==> src/rtl/gpi_filter_bank.sv <==
// Multi-channel GPI conditioner: per-channel synchroniser, debounce filter,
// rise/fall event pulses and sticky interrupt-pending bits.
module gpi_filter_bank #(
  parameter int         NCH         = 8,
  parameter int         SYNC_STAGES = 2,
  parameter int         CNT_W       = 8,
  parameter logic       RESET_VAL   = 1'b1
) (
  input  logic             CLK_I,
  input  logic             RSTN_I,
  input  logic [NCH-1:0]   PAD_DI_I,
  input  logic [NCH-1:0]   IE_I,
  input  logic             FILT_EN_I,
  input  logic [CNT_W-1:0] DB_LEN_I,
  input  logic [1:0]       IRQ_MODE_I,
  input  logic [NCH-1:0]   IRQ_CLR_I,
  output logic [NCH-1:0]   DI_O,
  output logic [NCH-1:0]   RISE_O,
  output logic [NCH-1:0]   FALL_O,
  output logic [NCH-1:0]   IRQ_PEND_O,
  output logic             IRQ_O
);

  logic [NCH-1:0] sync_out;
  logic [NCH-1:0] di_vec;
  logic [NCH-1:0] rise_vec;
  logic [NCH-1:0] fall_vec;
  logic [NCH-1:0] pend_reg;
  logic [NCH-1:0] pend_next;
  logic           irq_reg;

  genvar gi;
  generate
    for (gi = 0; gi < NCH; gi++) begin : g_ch
      logic [SYNC_STAGES-1:0] sync_reg;
      logic [CNT_W-1:0]       cnt_reg;
      logic                   di_reg;
      logic                   rise_reg;
      logic                   fall_reg;

      // The synchroniser runs regardless of IE_I so a re-enabled channel sees a settled level.
      always_ff @(posedge CLK_I) begin
        if (!RSTN_I) begin
          sync_reg <= {SYNC_STAGES{RESET_VAL}};
        end else begin
          sync_reg <= {sync_reg[SYNC_STAGES-2:0], PAD_DI_I[gi]};
        end
      end

      assign sync_out[gi] = sync_reg[SYNC_STAGES-1];

      // cnt only increments while below DB_LEN_I, so it saturates instead of wrapping.
      always_ff @(posedge CLK_I) begin
        if (!RSTN_I) begin
          di_reg   <= RESET_VAL;
          cnt_reg  <= '0;
          rise_reg <= 1'b0;
          fall_reg <= 1'b0;
        end else begin
          rise_reg <= 1'b0;
          fall_reg <= 1'b0;
          if (!IE_I[gi]) begin
            cnt_reg <= '0;
          end else if (sync_out[gi] == di_reg) begin
            cnt_reg <= '0;
          end else if (!FILT_EN_I || (cnt_reg >= DB_LEN_I)) begin
            di_reg   <= sync_out[gi];
            cnt_reg  <= '0;
            rise_reg <= sync_out[gi];
            fall_reg <= ~sync_out[gi];
          end else begin
            cnt_reg <= cnt_reg + 1'b1;
          end
        end
      end

      assign di_vec[gi]   = di_reg;
      assign rise_vec[gi] = rise_reg;
      assign fall_vec[gi] = fall_reg;
    end
  endgenerate

  // A new event outranks a clear arriving in the same cycle.
  always_comb begin
    pend_next = (rise_vec & {NCH{IRQ_MODE_I[0]}})
              | (fall_vec & {NCH{IRQ_MODE_I[1]}})
              | (pend_reg & ~IRQ_CLR_I);
  end

  always_ff @(posedge CLK_I) begin
    if (!RSTN_I) begin
      pend_reg <= '0;
      irq_reg  <= 1'b0;
    end else begin
      pend_reg <= pend_next;
      irq_reg  <= |pend_next;
    end
  end

  assign DI_O       = di_vec;
  assign RISE_O     = rise_vec;
  assign FALL_O     = fall_vec;
  assign IRQ_PEND_O = pend_reg;
  assign IRQ_O      = irq_reg;

endmodule
==> config.mk <==
export PLATFORM = ihp-sg13g2
export DESIGN_NAME = gpi_filter_bank
export DESIGN_NICKNAME = d
export VERILOG_FILES = /design/src/rtl/gpi_filter_bank.sv
export SDC_FILE = /design/constraint.sdc
export NUM_CORES = 1
export LEC_CHECK = 0
export BUFFER_PORTS_ARGS = -buffer_cell sg13g2_buf_2
export CORE_MARGIN = 24
export CORE_UTILIZATION = 45
export CTS_CLUSTER_DIAMETER = 60
export CTS_CLUSTER_SIZE = 4
export DETAILED_ROUTE_END_ITERATION = 16
export PLACE_DENSITY = 0.76
export SKIP_LAST_GASP = 1
export SLEW_MARGIN = 20
export SYNTH_ARGS = -nofsm -noshare
export SYNTH_HDL_FRONTEND = slang
export SYNTH_SLANG_ARGS = --single-unit
==> constraint.sdc <==
create_clock -name CLK_I -period 1.9 [get_ports CLK_I]
set_input_delay 0.285 -clock CLK_I [delete_from_list [all_inputs] [get_ports CLK_I]]
set_output_delay 0.285 -clock CLK_I [all_outputs]
set_load 0.1 [all_outputs]
==> ihp-sg13g2_excerpts/config.mk <==
# Some lines of ihp-sg13g2/config.mk
# The design's config.mk overrides what is set with ?=.
export DONT_USE_CELLS += \
sg13g2_lgcp_1 \
sg13g2_sighold \
sg13g2_slgcp_1 \
sg13g2_dfrbp_2
export IO_PLACER_V ?= Metal2
export IO_PLACER_H ?= Metal3
export MIN_ROUTING_LAYER    ?= Metal2
export MAX_ROUTING_LAYER    ?= Metal5
==> ihp-sg13g2_excerpts/tech.lef <==
# Some lines of ihp-sg13g2/lef/sg13g2_tech.lef
LAYER Metal2
  TYPE ROUTING ;
  DIRECTION VERTICAL ;
  PITCH 0.48 ;
  WIDTH 0.20 ;
END Metal2
LAYER Metal3
  TYPE ROUTING ;
  DIRECTION HORIZONTAL ;
  PITCH 0.42 ;
  WIDTH 0.20 ;
END Metal3
LAYER Metal4
  TYPE ROUTING ;
  DIRECTION VERTICAL ;
  PITCH 0.48 ;
  WIDTH 0.20 ;
END Metal4
LAYER Metal5
  TYPE ROUTING ;
  DIRECTION HORIZONTAL ;
  PITCH 0.42 ;
  WIDTH 0.20 ;
END Metal5
# Some lines of ihp-sg13g2/lef/sg13g2_stdcell.lef
SITE CoreSite
  CLASS CORE ;
  SIZE 0.48 BY 3.78 ;
END CoreSite
==> ihp-sg13g2_excerpts/setRC.tcl <==
# Some lines of ihp-sg13g2/setRC.tcl
# Resistance in kohm and capacitance in pF, per um of wire. Final timing uses extracted values instead.
set_layer_rc -layer Metal2 -resistance 2.53519E-03 -capacitance 1.69121E-04
set_layer_rc -layer Metal3 -resistance 1.54329E-03 -capacitance 1.82832E-04
set_layer_rc -layer Metal4 -resistance 6.31424E-04 -capacitance 1.66454E-04
set_layer_rc -layer Metal5 -resistance 6.84051E-04 -capacitance 8.57431E-05
set_wire_rc -signal -resistance 2.07259E-03 -capacitance 1.73072E-04
set_wire_rc -clock -resistance 2.48603E-03 -capacitance 1.44812E-04
==> ihp-sg13g2_excerpts/cells.lib <==
/* An excerpt, not the whole library; the values are those that the flow read. Cells: for some kinds
   of gate, the type with the most instances after synthesis of run 1. Some cells of the worst setup
   path after layout of run 1 are included. Some of that path's arcs have their delay table, in
   full. The other tables are samples, cut to their first index points. Other cells, attributes and
   tables are omitted. */
/* ihp-sg13g2/lib/sg13g2_stdcell_typ_1p20V_25C.lib */
library (sg13g2_stdcell_typ_1p20V_25C) {
  delay_model : table_lookup;
  capacitive_load_unit (1,pf);
  leakage_power_unit : "1pW";
  time_unit : "1ns";
  voltage_unit : "1V";
  nom_temperature : 25;
  nom_voltage : 1.2;
  operating_conditions (sg13g2_stdcell_typ_1p20V_25C) {
    process : 1;
    temperature : 25;
    voltage : 1.2;
  }
  lu_table_template (TIMING_DELAY_7x7ds1) {
    variable_1 : input_net_transition;
    variable_2 : total_output_net_capacitance;
  }
  power_lut_template (passive_POWER_7x1ds1) {
    variable_1 : input_transition_time;
  }
  cell (sg13g2_dfrbpq_1) {
    area : 48.9888;
    cell_leakage_power : 510.516;
    pin (Q) {
      direction : "output";
      function : "IQ";
      timing () {
        related_pin : "CLK";
        timing_sense : non_unate;
        timing_type : rising_edge;
        cell_rise (TIMING_DELAY_7x7ds1) {
          index_1 ("0.0186, 0.0966, 0.174, 0.3294, 0.6408, 1.263, 2.5074");
          index_2 ("0.001, 0.0234, 0.039, 0.0648, 0.108, 0.18, 0.3");
          values ( \
            "0.156312, 0.221556, 0.264872, 0.336742, 0.456284, 0.655461, 0.98727", \
            "0.193883, 0.259702, 0.303134, 0.374646, 0.494267, 0.693571, 1.02603", \
            "0.219552, 0.28525, 0.328671, 0.400172, 0.519756, 0.718981, 1.05283", \
            "0.258003, 0.323679, 0.367198, 0.438686, 0.558207, 0.75734, 1.0894", \
            "0.313349, 0.378983, 0.422406, 0.494019, 0.613563, 0.812697, 1.14462", \
            "0.389671, 0.455303, 0.498808, 0.570266, 0.689911, 0.889149, 1.22102", \
            "0.492522, 0.55849, 0.601935, 0.673454, 0.793027, 0.992345, 1.32417" \
          );
        }
      }
    }
    pin (CLK) {
      direction : "input";
      capacitance : 0.00276968;
      internal_power () {
        rise_power (passive_POWER_7x1ds1) {
          index_1 ("0.0186, 0.0966, 0.174");
          values ( \
            "0.0110468, 0.0106605, 0.0106869" \
          );
        }
      }
    }
    pin (D) {
      direction : "input";
      capacitance : 0.00141962;
    }
    pin (RESET_B) {
      direction : "input";
      capacitance : 0.00508666;
    }
    ff (IQ,IQN) {
      clear : "RESET_B'";
      clocked_on : "CLK";
      next_state : "D";
    }
  }
  cell (sg13g2_nand2b_1) {
    area : 9.072;
    cell_leakage_power : 128.618;
    pin (Y) {
      direction : "output";
      function : "!(!A_N*B)";
    }
    pin (A_N) {
      direction : "input";
      capacitance : 0.00224218;
    }
    pin (B) {
      direction : "input";
      capacitance : 0.00302537;
    }
  }
  cell (sg13g2_nor2_1) {
    area : 7.2576;
    pin (Y) {
      direction : "output";
      function : "!(A+B)";
      timing () {
        related_pin : "A";
        timing_sense : negative_unate;
        timing_type : combinational;
        cell_fall (TIMING_DELAY_7x7ds1) {
          index_1 ("0.0186, 0.0966, 0.174, 0.3294, 0.6408, 1.263, 2.5074");
          index_2 ("0.001, 0.0234, 0.039, 0.0648, 0.108, 0.18, 0.3");
          values ( \
            "0.025147, 0.0766595, 0.111257, 0.168277, 0.263659, 0.422567, 0.687349", \
            "0.0514367, 0.123247, 0.160424, 0.218452, 0.313842, 0.472716, 0.7375", \
            "0.0665129, 0.158645, 0.202051, 0.265063, 0.362905, 0.521918, 0.786488", \
            "0.0866908, 0.21205, 0.267323, 0.343777, 0.45335, 0.618683, 0.883989", \
            "0.113926, 0.290583, 0.365769, 0.466, 0.602317, 0.793894, 1.07699", \
            "0.148626, 0.400171, 0.507214, 0.64446, 0.829718, 1.07396, 1.41199", \
            "0.191444, 0.541828, 0.697173, 0.897456, 1.15292, 1.49153, 1.93182" \
          );
        }
      }
    }
    pin (A) {
      direction : "input";
      capacitance : 0.00304068;
    }
    pin (B) {
      direction : "input";
      capacitance : 0.00291906;
    }
  }
  cell (sg13g2_nor2b_1) {
    area : 9.072;
    cell_leakage_power : 130.258;
    pin (Y) {
      direction : "output";
      function : "!(A+!B_N)";
    }
    pin (A) {
      direction : "input";
      capacitance : 0.00292348;
    }
    pin (B_N) {
      direction : "input";
      capacitance : 0.00226593;
    }
  }
  cell (sg13g2_xnor2_1) {
    area : 14.5152;
    cell_leakage_power : 194.767;
    pin (Y) {
      direction : "output";
      function : "!(A^B)";
    }
    pin (A) {
      direction : "input";
      capacitance : 0.00562179;
    }
    pin (B) {
      direction : "input";
      capacitance : 0.00508831;
    }
  }
}
After elaboration in Yosys (flattened, before gate mapping)
Cells that the tools add are included.
{ "totals": {"out_inout_bits": 33, "mem_bits_rw": 0, "reg_bits": 113, "memories": 0, "latchBits": 0, "word_cells": 139, "inputBits": 37, "mem_bits_ro": 0} }
{ "classes": {"eq_ne": 8, "n_bitwise": 39, "mul": 0, "addsub": 8, "n_reduce_logical": 34, "mux": 0, "div": 0, "n_lt_le_gt_ge": 8, "shift": 0} }
{ "op_table": {"columns": ["cell", "count"], "rows": [
  ["$add 8x1->8 const B", 8],
  ["$ge 8x8->1", 8],
  ["$reduce_or 4->1", 16],
  ["$not 1->1", 33],
  ["$and 8x8->8", 3],
  ["$reduce_and 3->1", 8],
  ["$or 8x8->8", 2],
  ["$eq 1x1->1", 8],
  ["$logic_or 1x1->1", 8],
  ["$not 8->8", 1],
  ["$reduce_or 8->1", 1],
  ["$logic_not 1->1", 1]
]} }

Longest topological paths before layout
Gate-level depths: netlist of run 1.
{ "depth": {"depth_word": 4, "ltp_mapped": 8, "depth_no_buf": 5} }

Worst setup path before layout of run 1
Ideal clock, no wire load.
{ "synth_path": {"path_kind": "input-to-reg", "from": "in DB_LEN_I[1]", "to": "reg g_ch[4].di_reg", "arrival_ps": 1065, "setup_ps": 122, "t_required_ps": 1778, "cell_stages": 7, "setup_slack_ps": 713, "path_buffers": 2, "path_cell_list": "buf_8 buf_16 nand2b_1 a21oi_2 o21ai_1 a221oi_1 mux2_1"} }
{ "synth_via": {"elab_chain_cells": 3} }
{ "synth_rtl": {"columns": ["item", "line", "rtl"], "rows": [
  ["from (decl)", "14", "input logic [CNT_W-1:0] DB_LEN_I,"],
  ["$ge 8x8->1", "66", "end else if (!FILT_EN_I || (cnt_reg >= DB_LEN_I)) begin"],
  ["$logic_or 1x1->1", "66", null],
  ["$reduce_and 3->1 (no source line)", null, null],
  ["to (signal assigned)", "67", "di_reg <= sync_out[gi];"],
  ["to (decl)", "37", "logic di_reg;"]
]} }
No other way between the ends.
A chain may end at the register's enable or synchronous reset.

Worst setup path after layout of run 1
{ "layout_path": {"from": "reg g_ch[2].cnt_reg[2]", "to": "reg g_ch[2].cnt_reg[4]"} }
{ "layout_via": {"elab_chain_cells": 3, "elab_cells_between_ends": 4, "cone_classes": "add/sub (1); order compare (1); reduce/logical (2)"} }
{ "layout_rtl": {"columns": ["item", "line", "rtl"], "rows": [
  ["from (decl)", "36", "logic [CNT_W-1:0] cnt_reg;"],
  ["from (signal assigned)", "72", "cnt_reg <= cnt_reg + 1'b1;"],
  ["$ge 8x8->1", "66", null],
  ["$logic_or 1x1->1", "66", null],
  ["$reduce_or 4->1 (no source line)", null, null]
]} }
Parallel ways exist; a longest one is shown, timed or not.

The excerpt's cells in the synthesized netlist of run 1
{ "synth_cells_by_type": {"columns": ["lib_cell", "count", "total_area_um2"], "rows": [
  ["dfrbpq_1", 113, 5535.7],
  ["nand2b_1", 77, 698.5],
  ["nor2b_1", 73, 662.3],
  ["nor2_1", 56, 406.4],
  ["xnor2_1", 46, 667.7],
  ["types not in the excerpt (23)", 328, 3412.6],
  ["total", 693, 11383.2]
]} }

Worst setup path after layout of run 1, arc by arc
Extracted parasitics: loads include the wires, and delays are computed at the effective capacitance, not at the whole load.
{ "layout_launch": {"path_kind": "reg-to-reg", "launch_clk_at_ns": 0.3692} }
{ "layout_arcs": {"columns": ["lib_cell", "arc", "edge_in_out", "wire_delay_in_ns", "in_slew_ns", "load_cap_pF", "cell_delay_ns", "t_out_ns"], "rows": [
  ["dfrbpq_1", "CLK->Q", "rise->rise", 0.0000, 0.0248, 0.0243, 0.2270, 0.5962],
  ["nand2b_1", "B->Y", "rise->fall", 0.0003, 0.1047, 0.0073, 0.0932, 0.6897],
  ["a221oi_1", "B1->Y", "fall->rise", 0.0000, 0.0619, 0.0146, 0.2335, 0.9232],
  ["a21oi_1", "A2->Y", "rise->fall", 0.0003, 0.2420, 0.0100, 0.1546, 1.0781],
  ["o21ai_1", "A2->Y", "fall->rise", 0.0001, 0.0995, 0.0374, 0.3495, 1.4277],
  ["nor2_1", "A->Y", "rise->fall", 0.0004, 0.3888, 0.0033, 0.1059, 1.5340]
]} }
{ "layout_path_end": {"arrival_ns": 1.5340, "t_required_ns": 2.1336, "setup_slack_ns": 0.5996} }

==> results of run 1 <==
==> routing by layer <==
metal   vias up  track usage
Metal4        0    0.0002067
Metal2     2037       0.1736
Metal3       79      0.09100
Metal1     2640            -
Metal5        -            0
==> through the flow <==
step                power, W  hold WS [ns]  cells  utilization  instance area (um^2)
floorplan           0.003412        0.2526    805            -                 12200
global placement    0.003449        0.2544    832       0.4966                 12230
detailed placement  0.003453        0.2577    832       0.4966                 12230
CTS                 0.006934       0.06038    896       0.5610                 13810
global route        0.007097       0.05527    896       0.5610                 13810
finish              0.006911       0.08187    896       0.5610                 13810
==> area by class of cell <==
class | instances | area [um^2] | area share
Sequential cell | 113 | 5536 | 0.4007
Multi-Input combinational cell | 470 | 4834 | 0.3499
Clock buffer | 49 | 1504 | 0.1089
Tie cell | 113 | 820.1 | 0.05936
Timing Repair Buffer | 95 | 816.5 | 0.05910
Inverter | 41 | 223.2 | 0.01615
Clock inverter | 15 | 81.65 | 0.005910
==> power breakdown <==
part	internal (W)	switching, W	total, W
Clock	0.00251	0.000963	0.00348
Combinational	0.0000954	0.000136	0.000232
Sequential	0.00319	0.00000794	0.00320
==> synthesized netlist by cell type <==
| master | count | area (um^2) |
|---|---|---|
| o21ai_1 | 24 | 217.7 |
| nand2b_1 | 77 | 698.5 |
| buf_8 | 8 | 188.7 |
| nor2b_1 | 73 | 662.3 |
| inv_1 | 41 | 223.2 |
| mux2_1 | 8 | 145.2 |
| buf_2 | 13 | 117.9 |
| nand2b_2 | 1 | 14.52 |
| buf_1 | 41 | 297.6 |
| nand2_1 | 23 | 166.9 |
| and2_1 | 4 | 36.29 |
| nor2_1 | 56 | 406.4 |
| buf_16 | 3 | 136.1 |
| or2_1 | 12 | 108.9 |
| dfrbpq_1 | 113 | 5536 |
| and4_1 | 24 | 348.4 |
| nand4_1 | 15 | 163.3 |
| buf_4 | 3 | 43.55 |
| nor4_1 | 3 | 32.66 |
| xnor2_1 | 46 | 667.7 |
| a21oi_2 | 4 | 58.06 |
| xor2_1 | 12 | 174.2 |
| tiehi | 1 | 7.258 |
| a221oi_1 | 22 | 319.3 |
| a21oi_1 | 24 | 217.7 |
| nand3_1 | 18 | 163.3 |
| nor3_1 | 16 | 145.2 |
| a22oi_1 | 8 | 86.79 |
==> cell families after synthesis <==
family,Yosys count
DFF,113
xor gates and xnor gates,58
muxes,8
and+or+nand+nor,322
AOI/OAI and AO/OA,82
buffers and inverters,109
other,1
==> critical path, stage by stage (launching register included) <==
cell      delay [ns]
dfrbpq_1        0.23
nand2b_1        0.09
a221oi_1        0.23
a21oi_1         0.15
o21ai_1         0.35
nor2_1          0.11
==> cells in the final DEF (no fill, tap or decap), drive strengths merged <==
cell type / instances
nand2b: 78
nor3: 16
and4: 24
a221oi: 22
o21ai: 24
nand2: 23
or2: 12
nor2b: 73
inv: 56
a22oi: 8
nand4: 15
buf: 144
mux2: 8
nor2: 56
and2: 4
nor4: 3
nand3: 18
tiehi: 113
xor2: 12
dfrbpq: 113
a21oi: 28
xnor2: 46
==> how the worst min path moves through the flow <==
stage | startpoint | endpoint | slack [ns]
after CTS | PAD_DI_I[6] | g_ch[6].sync_reg[0] | 0.06
after floorplan | g_ch[0].sync_reg[0] | g_ch[0].sync_reg[1] | 0.25
after detailed placement | g_ch[2].sync_reg[0] | g_ch[2].sync_reg[1] | 0.26
after global routing | PAD_DI_I[1] | g_ch[1].sync_reg[0] | 0.06
after global placement | g_ch[6].sync_reg[0] | g_ch[6].sync_reg[1] | 0.25
final | PAD_DI_I[1] | g_ch[1].sync_reg[0] | 0.08
==> flow_metrics.tcl, run 1 <==
set metrics [dict create \
    fillers 1349 \
    syn_area_per_cell_um2 16.43 \
    cp_max_fo 8 \
    endpoint_kind "register" \
    rsz0062_at_grt "no" \
    drc 0 \
    cp_data_required_time_ns 2.13 \
    fin_nets 920 \
    fin_tns_setup_ns 0 \
    worstSetupStartpoint "g_ch[2].cnt_reg[2]" \
    worstReg2RegEnd "g_ch[2].cnt_reg[4]" \
    area_growth_pct 21.36 \
    wl_metal3_um 7623 \
    status "complete, but fails checks" \
    yosysUniqueCellTypes 28 \
    cts_sinks 113 \
    skew_ns 0.009488 \
    cts_tree "built" \
    critPathCapture "g_ch[2].cnt_reg[4]" \
    maxCapViolCount 0 \
    start_util 0.4623 \
    finalSetupViolations 0 \
    synth_comb_area_leader "simple AND/OR/NAND/NOR gates" \
    htreeDepth 5 \
    ctsResizeCount 0 \
    diodes 0 \
    insertion_delay_ns 0.37 \
    numCtsBuffers 49 \
    syn_area_um2 11380 \
    max_freq_mhz 769.0 \
    drive_above_1_share 0.1384 \
    grt_pass1_wl_um 31490 \
    track_usage 0.06390 \
    hold_violations 0 \
    post-cts-setup-buffers 0 \
    grt_pass1_vias 4830 \
    die_h_um 207.1 \
    wl_per_cell_um 22.30 \
    synth_xor_xnor_area_share 0.07396 \
    cts-root-buf "buf_8" \
    numPortBuffers 69 \
    synth_cells 693 \
    synth.ff_latch_count 113 \
    crit_type "reg2reg" \
    drv_fanout 1 \
    yosys_warnings 1 \
    cts_buffer_depth 3 \
    ff2ff_setup_slack_ns 0.60 \
    cp.arrival_ns 1.53 \
    coreArea_um2 24620 \
    synthSimpleGateAreaFrac 0.2589 \
    fin_crit_sh 0.6844 \
    power_density_nw_per_um2 500.3 \
    topRoutingLayerUsed "Metal4" \
    tapCellCount 0 \
    antenna_found_initial 0 \
    grt_max_degree 17 \
    num_io_pins 70 \
    final_max_slew_viol_count 0 \
    rr_worst_depth 5 \
    setup_ws_ns 0.5995 \
    holdPathStages 2 \
    ys_seq_area_frac 0.4863 \
    rr_startpoint "g_ch[2].cnt_reg[2]" \
    synth_compound_area_frac 0.07903 \
    drtIter0Drc 187 \
    routed_via_density 5.308 \
    cp-start-kind "register" \
    route.vias.total 4756 \
    min_period_ns 1.300 \
    largest_reg_flops 64 \
    worst_slew_pin_slew_ns 0.3888 \
    clk_pin_slew_worst_paths_ns 0.02 \
    firstDrtPassIters 4 \
    die_w_um 207.1 \
    place_ws_ns 0.3223 \
    dp_hpwl_um 14960 \
    wl_metal4_um 375 \
    wl_metal2_um 11980 \
    ant_nets 0 \
    muxShareOfSynthArea 0.01275 \
    die_area_um2 42870 \
    cts_hold_buf 0 \
    p_leak_nw 760.0 \
    finalWirelength_um 19980 \
    violations "max-fanout violations" \
    hp-class "in2reg" \
    routabilityCongestion 0.4954 \
    grt-ovfl-total 0 \
    maxSlewHeadroom 0.8450 \
    peakVddDrop_v 0.01078 \
    num_rows 41 \
]
(Power assumes the default switching activity.)
==> run 2, diff against run 1 <==
--- a/config.mk
+++ b/config.mk
@@ -5,6 +5,7 @@
 export SDC_FILE = /design/constraint.sdc
 export NUM_CORES = 1
 export LEC_CHECK = 0
+export ABC_AREA = 1
 export BUFFER_PORTS_ARGS = -buffer_cell sg13g2_buf_2
 export CORE_MARGIN = 24
 export CORE_UTILIZATION = 45
==> constraint.sdc (replaced) <==
create_clock -name CLK_I -period 1.4 [get_ports CLK_I]
set_input_delay 0.21 -clock CLK_I [delete_from_list [all_inputs] [get_ports CLK_I]]
set_output_delay 0.21 -clock CLK_I [all_outputs]
set_load 0.1 [all_outputs]
==> run 2 against run 1 <==
  * The flow still finishes with violations (max-fanout violations)
  * Largest power group unchanged
  * Power grew 35%
  * Global-route usage shrank 0.15 points
  * Count of clock-buffer cells in the layout is the same
  * Worst setup slack lost 0.31 ns
  * Non-clock buffer count grew 5
  * Design area shrank 1.2%
  * Routed wire length shrank 5.8%
  * First-iteration DRC count grew 7.0%
  * Maximum frequency grew 17%
  * Via count shrank 6.3%
  * Largest cell class unchanged
==> flow_metrics.tcl, run 2 <==
set metrics [dict create \
    min_period_ns 1.114 \
    die_w_um 203.3 \
    crit_cells 14 \
    hold_violations 0 \
    cts_tree "built" \
    synth_ff_type "dfrbpq_1" \
    insertion_delay_ns 0.36 \
    cts_sinks 113 \
    skew_ns 0.007551 \
    finalWirelength_um 18830 \
    rsz0062_at_grt "no" \
    status "complete, but fails checks" \
    cts_hold_buf 8 \
    coreArea_um2 23440 \
    maxSlewHeadroom 0.9077 \
    endpoint_kind "register" \
    drtIter0Drc 200 \
    num_rows 40 \
    post-cts-setup-buffers 0 \
    hp-class "in2reg" \
    p_int_w 0.007836 \
    switching_share 0.1623 \
    synth_cells 675 \
    grt_pass1_vias 4660 \
    fillers 1243 \
    dp_hpwl_um 14380 \
    switchingPower_w 0.001518 \
    syn_area_um2 10850 \
    fin_crit_sh 0.7954 \
    die_area_um2 41330 \
    crit_type "reg2reg" \
    htreeDepth 5 \
    timing.critical_path.buf_inv 2 \
    syn_area_per_cell_um2 16.08 \
    synth_top_area_cell "dfrbpq_1" \
    rr_worst_depth 14 \
    crit_path_top_delay_cell "dfrbpq_1" \
    crit_path_frequent_cell "nand2_2" \
    routed_via_density 4.925 \
    ctsResizeCount 0 \
    p_leak_nw 698.3 \
    synth.most_common_cell "dfrbpq_1" \
    fin_tns_setup_ns 0 \
    critPathMaxStageDelay_ns 0.18 \
    critPathCapture "g_ch[7].cnt_reg[2]" \
    synth_area_leaders "dfrbpq_1 51%, nor3_2 7.2%, nor2_1 6.6%" \
    drv_fanout 1 \
    rr_startpoint "g_ch[7].cnt_reg[2]" \
    worst_slew_pin_slew_ns 0.2315 \
    ff2ff_setup_slack_ns 0.29 \
    grt_max_degree 17 \
    finalSetupViolations 0 \
    cp_cell_sequence "inv_2 -> nor2_1 -> nor2_1 -> nand2_1 -> nand2_1 -> nand2_1 -> nand2_2 -> nand2_2 -> nand2_2 -> nand2_2 -> nand2_2 -> nand3_1 -> buf_2 -> nor3_2" \
    wl_per_cell_um 20.80 \
    worstSetupStartpoint "g_ch[7].cnt_reg[2]" \
    seqPwrFrac 0.464 \
    numCtsBuffers 49 \
    routabilityCongestion 0.5010 \
    area_growth_pct 25.75 \
    regArea_um2 5536 \
    numPortBuffers 69 \
    maxCapViolCount 0 \
    multi_input_area_um2 4264 \
    die_h_um 203.3 \
    synth.ff_latch_count 113 \
    drc 0 \
    grt_pass1_wl_um 30010 \
    yosysUniqueCellTypes 27 \
    firstDrtPassIters 4 \
    ys_seq_area_frac 0.5102 \
    drive_above_1_share 0.2829 \
    fin_hold_ws_ns 0.04194 \
    route.vias.total 4457 \
    ys_top_cells_by_count "113 x dfrbpq_1, 98 x nor2_1, 82 x inv_1" \
    fin_nets 929 \
    clk_pin_slew_worst_paths_ns 0.02 \
    ant_nets 0 \
    peakVddDrop_v 0.01301 \
    antenna_found_initial 0 \
    cp_data_required_time_ns 1.63 \
    final_max_slew_viol_count 0 \
    largest_reg_flops 64 \
    start_util 0.4629 \
    p_total_w 0.009355 \
    grt-ovfl-total 0 \
    violations "max-fanout violations" \
    tapCellCount 0 \
    cp-start-kind "register" \
    track_usage 0.06236 \
    cp_top_family "simple AND/OR/NAND/NOR gates" \
    cts-root-buf "buf_8" \
    final_cell_mix "113 x dfrbpq_1, 113 x tiehi, 98 x nor2_1" \
    yosys_warnings 1 \
    cp_max_fo 8 \
    cts_buffer_depth 3 \
    clockPowerShare 0.508 \
    num_io_pins 70 \
    power_density_nw_per_um2 685.5 \
    diodes 0 \
    yosys.area.top_type_share 0.5102 \
    max_freq_mhz 898.0 \
    worstReg2RegEnd "g_ch[7].cnt_reg[2]" \
    p_comb_frac 0.028 \
    cp.arrival_ns 1.35 \
]
==> run 2: cell count changes in the layout (fill, tap and decap cells not counted), moves of 38 or more <==
cell / change
nand2_2: +38
nand2_1: +41
nand2b_1: -59
nor2b_1: -53
nor2_1: +42
xnor2_1: -38
inv_1: +41
nor3_2: +48
==> run 2: metal layers <==
metal | track usage | routed length (um) | vias up
Metal1 | - | - | 2574
Metal3 | 0.09396 | 7463 | 55
Metal5 | 0 | 0 | -
Metal4 | 0 | 248 | 0
Metal2 | 0.1630 | 11120 | 1828
==> run 2: area by class of cell <==
cell class | instances | area share
flip-flops and latches | 113 | 0.4057
multi-input cells | 428 | 0.3125
clock buffers | 49 | 0.1102
repair buffers | 100 | 0.06914
tie cells | 113 | 0.06010
inverters | 87 | 0.03643
clock inverters | 15 | 0.005983
==> run 2: cells by family (layout without fill, tap and decap cells) <==
kind of cell | after synthesis | count (layout) | synth area share
buf+inv | 133 | 251 | 0.09632
other cells | 1 | 113 | 0.0006689
flops | 113 | 113 | 0.5102
xor+xnor | 8 | 8 | 0.01070
compound gates | 80 | 80 | 0.07778
simple gates | 340 | 340 | 0.3043
==> run 2: power by group through the flow <==
stage | clock, W | sequential [W] | combinational [W]
after floorplan | 0 | 0.00438 | 0.000178
after global placement | 0 | 0.00437 | 0.000239
after detailed placement | 0 | 0.00437 | 0.000242
after CTS | 0.00480 | 0.00434 | 0.000257
after global routing | 0.00500 | 0.00434 | 0.000291
final | 0.00475 | 0.00434 | 0.000261
==> run 2: worst min-delay path by stage <==
stage                                    from                  end  slack, ns  depth (start not counted)
final                                  RSTN_I  g_ch[3].sync_reg[0]       0.04                          2
after global routing                   RSTN_I  g_ch[3].sync_reg[0]       0.02                          2
after CTS                              RSTN_I  g_ch[3].sync_reg[0]       0.03                          2
after detailed placement  g_ch[1].sync_reg[0]  g_ch[1].sync_reg[1]       0.25                          1
after global placement    g_ch[3].sync_reg[0]  g_ch[3].sync_reg[1]       0.25                          1
after floorplan           g_ch[0].sync_reg[0]  g_ch[0].sync_reg[1]       0.25                          1
==> run 2: through the flow <==
step                      cell area (um^2)  utilization  std cells  worst slack [ns]
after global routing                 13650       0.5821        905            0.1310
final                                13650       0.5821        905            0.2864
after floorplan                      11660            -        787            0.3915
after CTS                            13650       0.5821        905            0.2682
after detailed placement             11930       0.5089        833            0.1045
after global placement               11930       0.5089        833            0.1393
==> run 3, diff against run 2 <==
--- a/config.mk
+++ b/config.mk
@@ -5,7 +5,7 @@
 export SDC_FILE = /design/constraint.sdc
 export NUM_CORES = 1
 export LEC_CHECK = 0
-export ABC_AREA = 1
+export ABC_AREA = 0
 export BUFFER_PORTS_ARGS = -buffer_cell sg13g2_buf_2
 export CORE_MARGIN = 24
 export CORE_UTILIZATION = 45
==> constraint.sdc (replaced) <==
create_clock -name CLK_I -period 1.1 [get_ports CLK_I]
set_input_delay 0.165 -clock CLK_I [delete_from_list [all_inputs] [get_ports CLK_I]]
set_output_delay 0.165 -clock CLK_I [all_outputs]
set_load 0.1 [all_outputs]
==> run 3 against run 2 <==
  * The run ends with max-fanout violations, negative setup slack unresolved
  * Worst setup slack got worse by 0.33 ns
  * Count of clock-buffer cells in the layout did not move
  * Global-route usage rose by 0.87 points
  * Via count rose by 20%
  * Largest power group unchanged
  * Highest routed layer is now Metal5
  * Worst hold slack got worse by 0.0039 ns
  * Critical endpoint is now g_ch[2].rise_reg
  * Final cell count rose by 10%
  * Combinational power rose by 99%
==> flow_metrics.tcl, run 3 (synthesis gave the netlist of run 1 again) <==
set metrics [dict create \
    power_density_nw_per_um2 800.2 \
    grt_pass1_wl_um 35270 \
    fin_crit_sh 1.041 \
    drtIter0Drc 233 \
    p_total_w 0.01208 \
    clk_pin_slew_worst_paths_ns 0.03 \
    drive_above_1_share 0.2044 \
    place_ws_ns -0.1645 \
    finalWirelength_um 23090 \
    ant_nets 0 \
    min_period_ns 1.146 \
    skew_ns 0.007141 \
    die_w_um 207.1 \
    die_h_um 207.1 \
    wl_metal3_um 8724 \
    cp_data_required_time_ns 1.34 \
    insertion_delay_ns 0.36 \
    p_leak_nw 704.7 \
    hold_violations 0 \
    worst_slew_pin_slew_ns 0.2580 \
    antenna_found_initial 0 \
    diodes 0 \
    die_area_um2 42870 \
    wl_metal4_um 704 \
    cp.arrival_ns 1.38 \
    crit_type "reg2reg" \
    finalSetupViolations 13 \
    violations "max-fanout violations, negative setup slack" \
    cts_tree "built" \
    final_util 0.6133 \
    wl_metal2_um 13630 \
    cts-root-buf "buf_8" \
    critPathMaxStageDelay_ns 0.20 \
    numCtsBuffers 49 \
    max_freq_mhz 872.9 \
    crit_path_top_delay_cell "dfrbpq_1" \
    cp-start-kind "register" \
    grt-ovfl-total 0 \
    cp_top_family "compound AO/OA/AOI/OAI gates" \
    dp_hpwl_um 15990 \
    final_max_slew_viol_count 0 \
    fin_tns_setup_ns -0.1320 \
    start_util 0.4623 \
    final_cell_mix "113 x tiehi, 92 x dfrbpq_1, 83 x buf_2" \
    coreArea_um2 24620 \
    final_common_cell "tiehi" \
    cp_max_fo 3 \
    cp_cell_sequence "inv_1 -> a221oi_1 -> buf_2 -> a21oi_2 -> o21ai_1 -> and4_1" \
    route.vias.total 5349 \
    rsz0062_at_grt "yes" \
    num_rows 41 \
    grt_pass1_vias 5404 \
    timing.critical_path.buf_inv 2 \
    cts_buffer_depth 3 \
    track_usage 0.07105 \
    tapCellCount 0 \
    numPortBuffers 69 \
    htreeDepth 5 \
    maxSlewHeadroom 0.8971 \
    setup_ws_ns -0.04557 \
    status "complete, but fails checks" \
    cts_sinks 113 \
    routabilityCongestion 0.4953 \
    area_growth_pct 32.66 \
    firstDrtPassIters 8 \
    peakVddDrop_v 0.01200 \
    fin_hold_ws_ns 0.03806 \
    wl_per_cell_um 23.13 \
    maxCapViolCount 0 \
    hp-class "in2reg" \
    drc 0 \
    num_io_pins 70 \
    largest_reg_flops 64 \
    endpoint_kind "register" \
    grt_max_degree 17 \
    drv_fanout 1 \
    routed_via_density 5.360 \
    fin_nets 1022 \
]
## run 3: changes by cell type in the layout (fill, tap and decap cells not counted), sizes merged, moves of 13 or more
cell | before | now
buf | 141 | 232
nor2 | 132 | 56
and4 | 0 | 24
a22oi | 42 | 8
o21ai | 6 | 24
nor3 | 48 | 16
inv | 102 | 56
nand4 | 2 | 15
nand2 | 102 | 23
a221oi | 8 | 22
xnor2 | 8 | 46
nand2b | 18 | 78
nor2b | 22 | 73
## run 3: worst paths after layout
kind,from,end,slack [ns],depth (start not counted)
min reg2reg,g_ch[0].sync_reg[0],g_ch[0].sync_reg[1],0.26,1
min,IRQ_CLR_I[2],IRQ_PEND_O[2],0.04,4
max reg2reg,g_ch[2].cnt_reg[3],g_ch[2].rise_reg,-0.05,6
max,g_ch[2].cnt_reg[3],g_ch[2].rise_reg,-0.05,6
## run 3: timing repair
| action | CTS | global route |
|---|---|---|
| endpoints found under the hold margin | 20 | 0 |
| pin swaps | 9 | 47 |
| setup endpoints to repair | 4 | 82 |
| gates resized for setup | 2 | 44 |
| hold buffers | 14 | 0 |
| setup buffers | 1 | 19 |
## run 3: report_power, final
part           internal (W)  total [W]  switching [W]
logic              0.000248   0.000520       0.000272
clock network       0.00434    0.00603        0.00169
registers           0.00552    0.00554      0.0000148
total                0.0101     0.0121        0.00197
## run 3: area by class of cell
cell class / instances / area (um^2)
inverters: 41 / 241.3
tie cells: 113 / 820.1
repair buffers: 197 / 1956
flip-flops and latches: 113 / 5574
multi-input cells: 470 / 4924
fillers: 1242 / 9522
clock buffers: 49 / 1504
clock inverters: 15 / 81.65
## run 3: routing by layer
metal   global-route usage  up-vias  part of all wire
Metal5                   0        -           0.00095
Metal4            0.001860        2             0.030
Metal3              0.1024      118              0.38
Metal2              0.1898     2369              0.59
Metal1                   -     2860                 -
## run 3: worst reg2reg max path, delay by kind of cell, from the launching register on
kind                   cells  stage delay, ns
AND/OR/NAND/NOR            1            0.20
buffers and inverters      2            0.21
flip-flops                 1            0.20
AO/OA/AOI/OAI              3            0.42
## run 3: metrics by stage
| step | cell area, um^2 | std cells |
|---|---|---|
| 6_report | 15100 | 998 |
| 4_1_cts | 14810 | 979 |
| 3_5_place_dp | 12990 | 900 |
| 3_3_place_gp | 12980 | 899 |
| 2_1_floorplan | 12200 | 805 |
| 5_1_grt | 15100 | 998 |
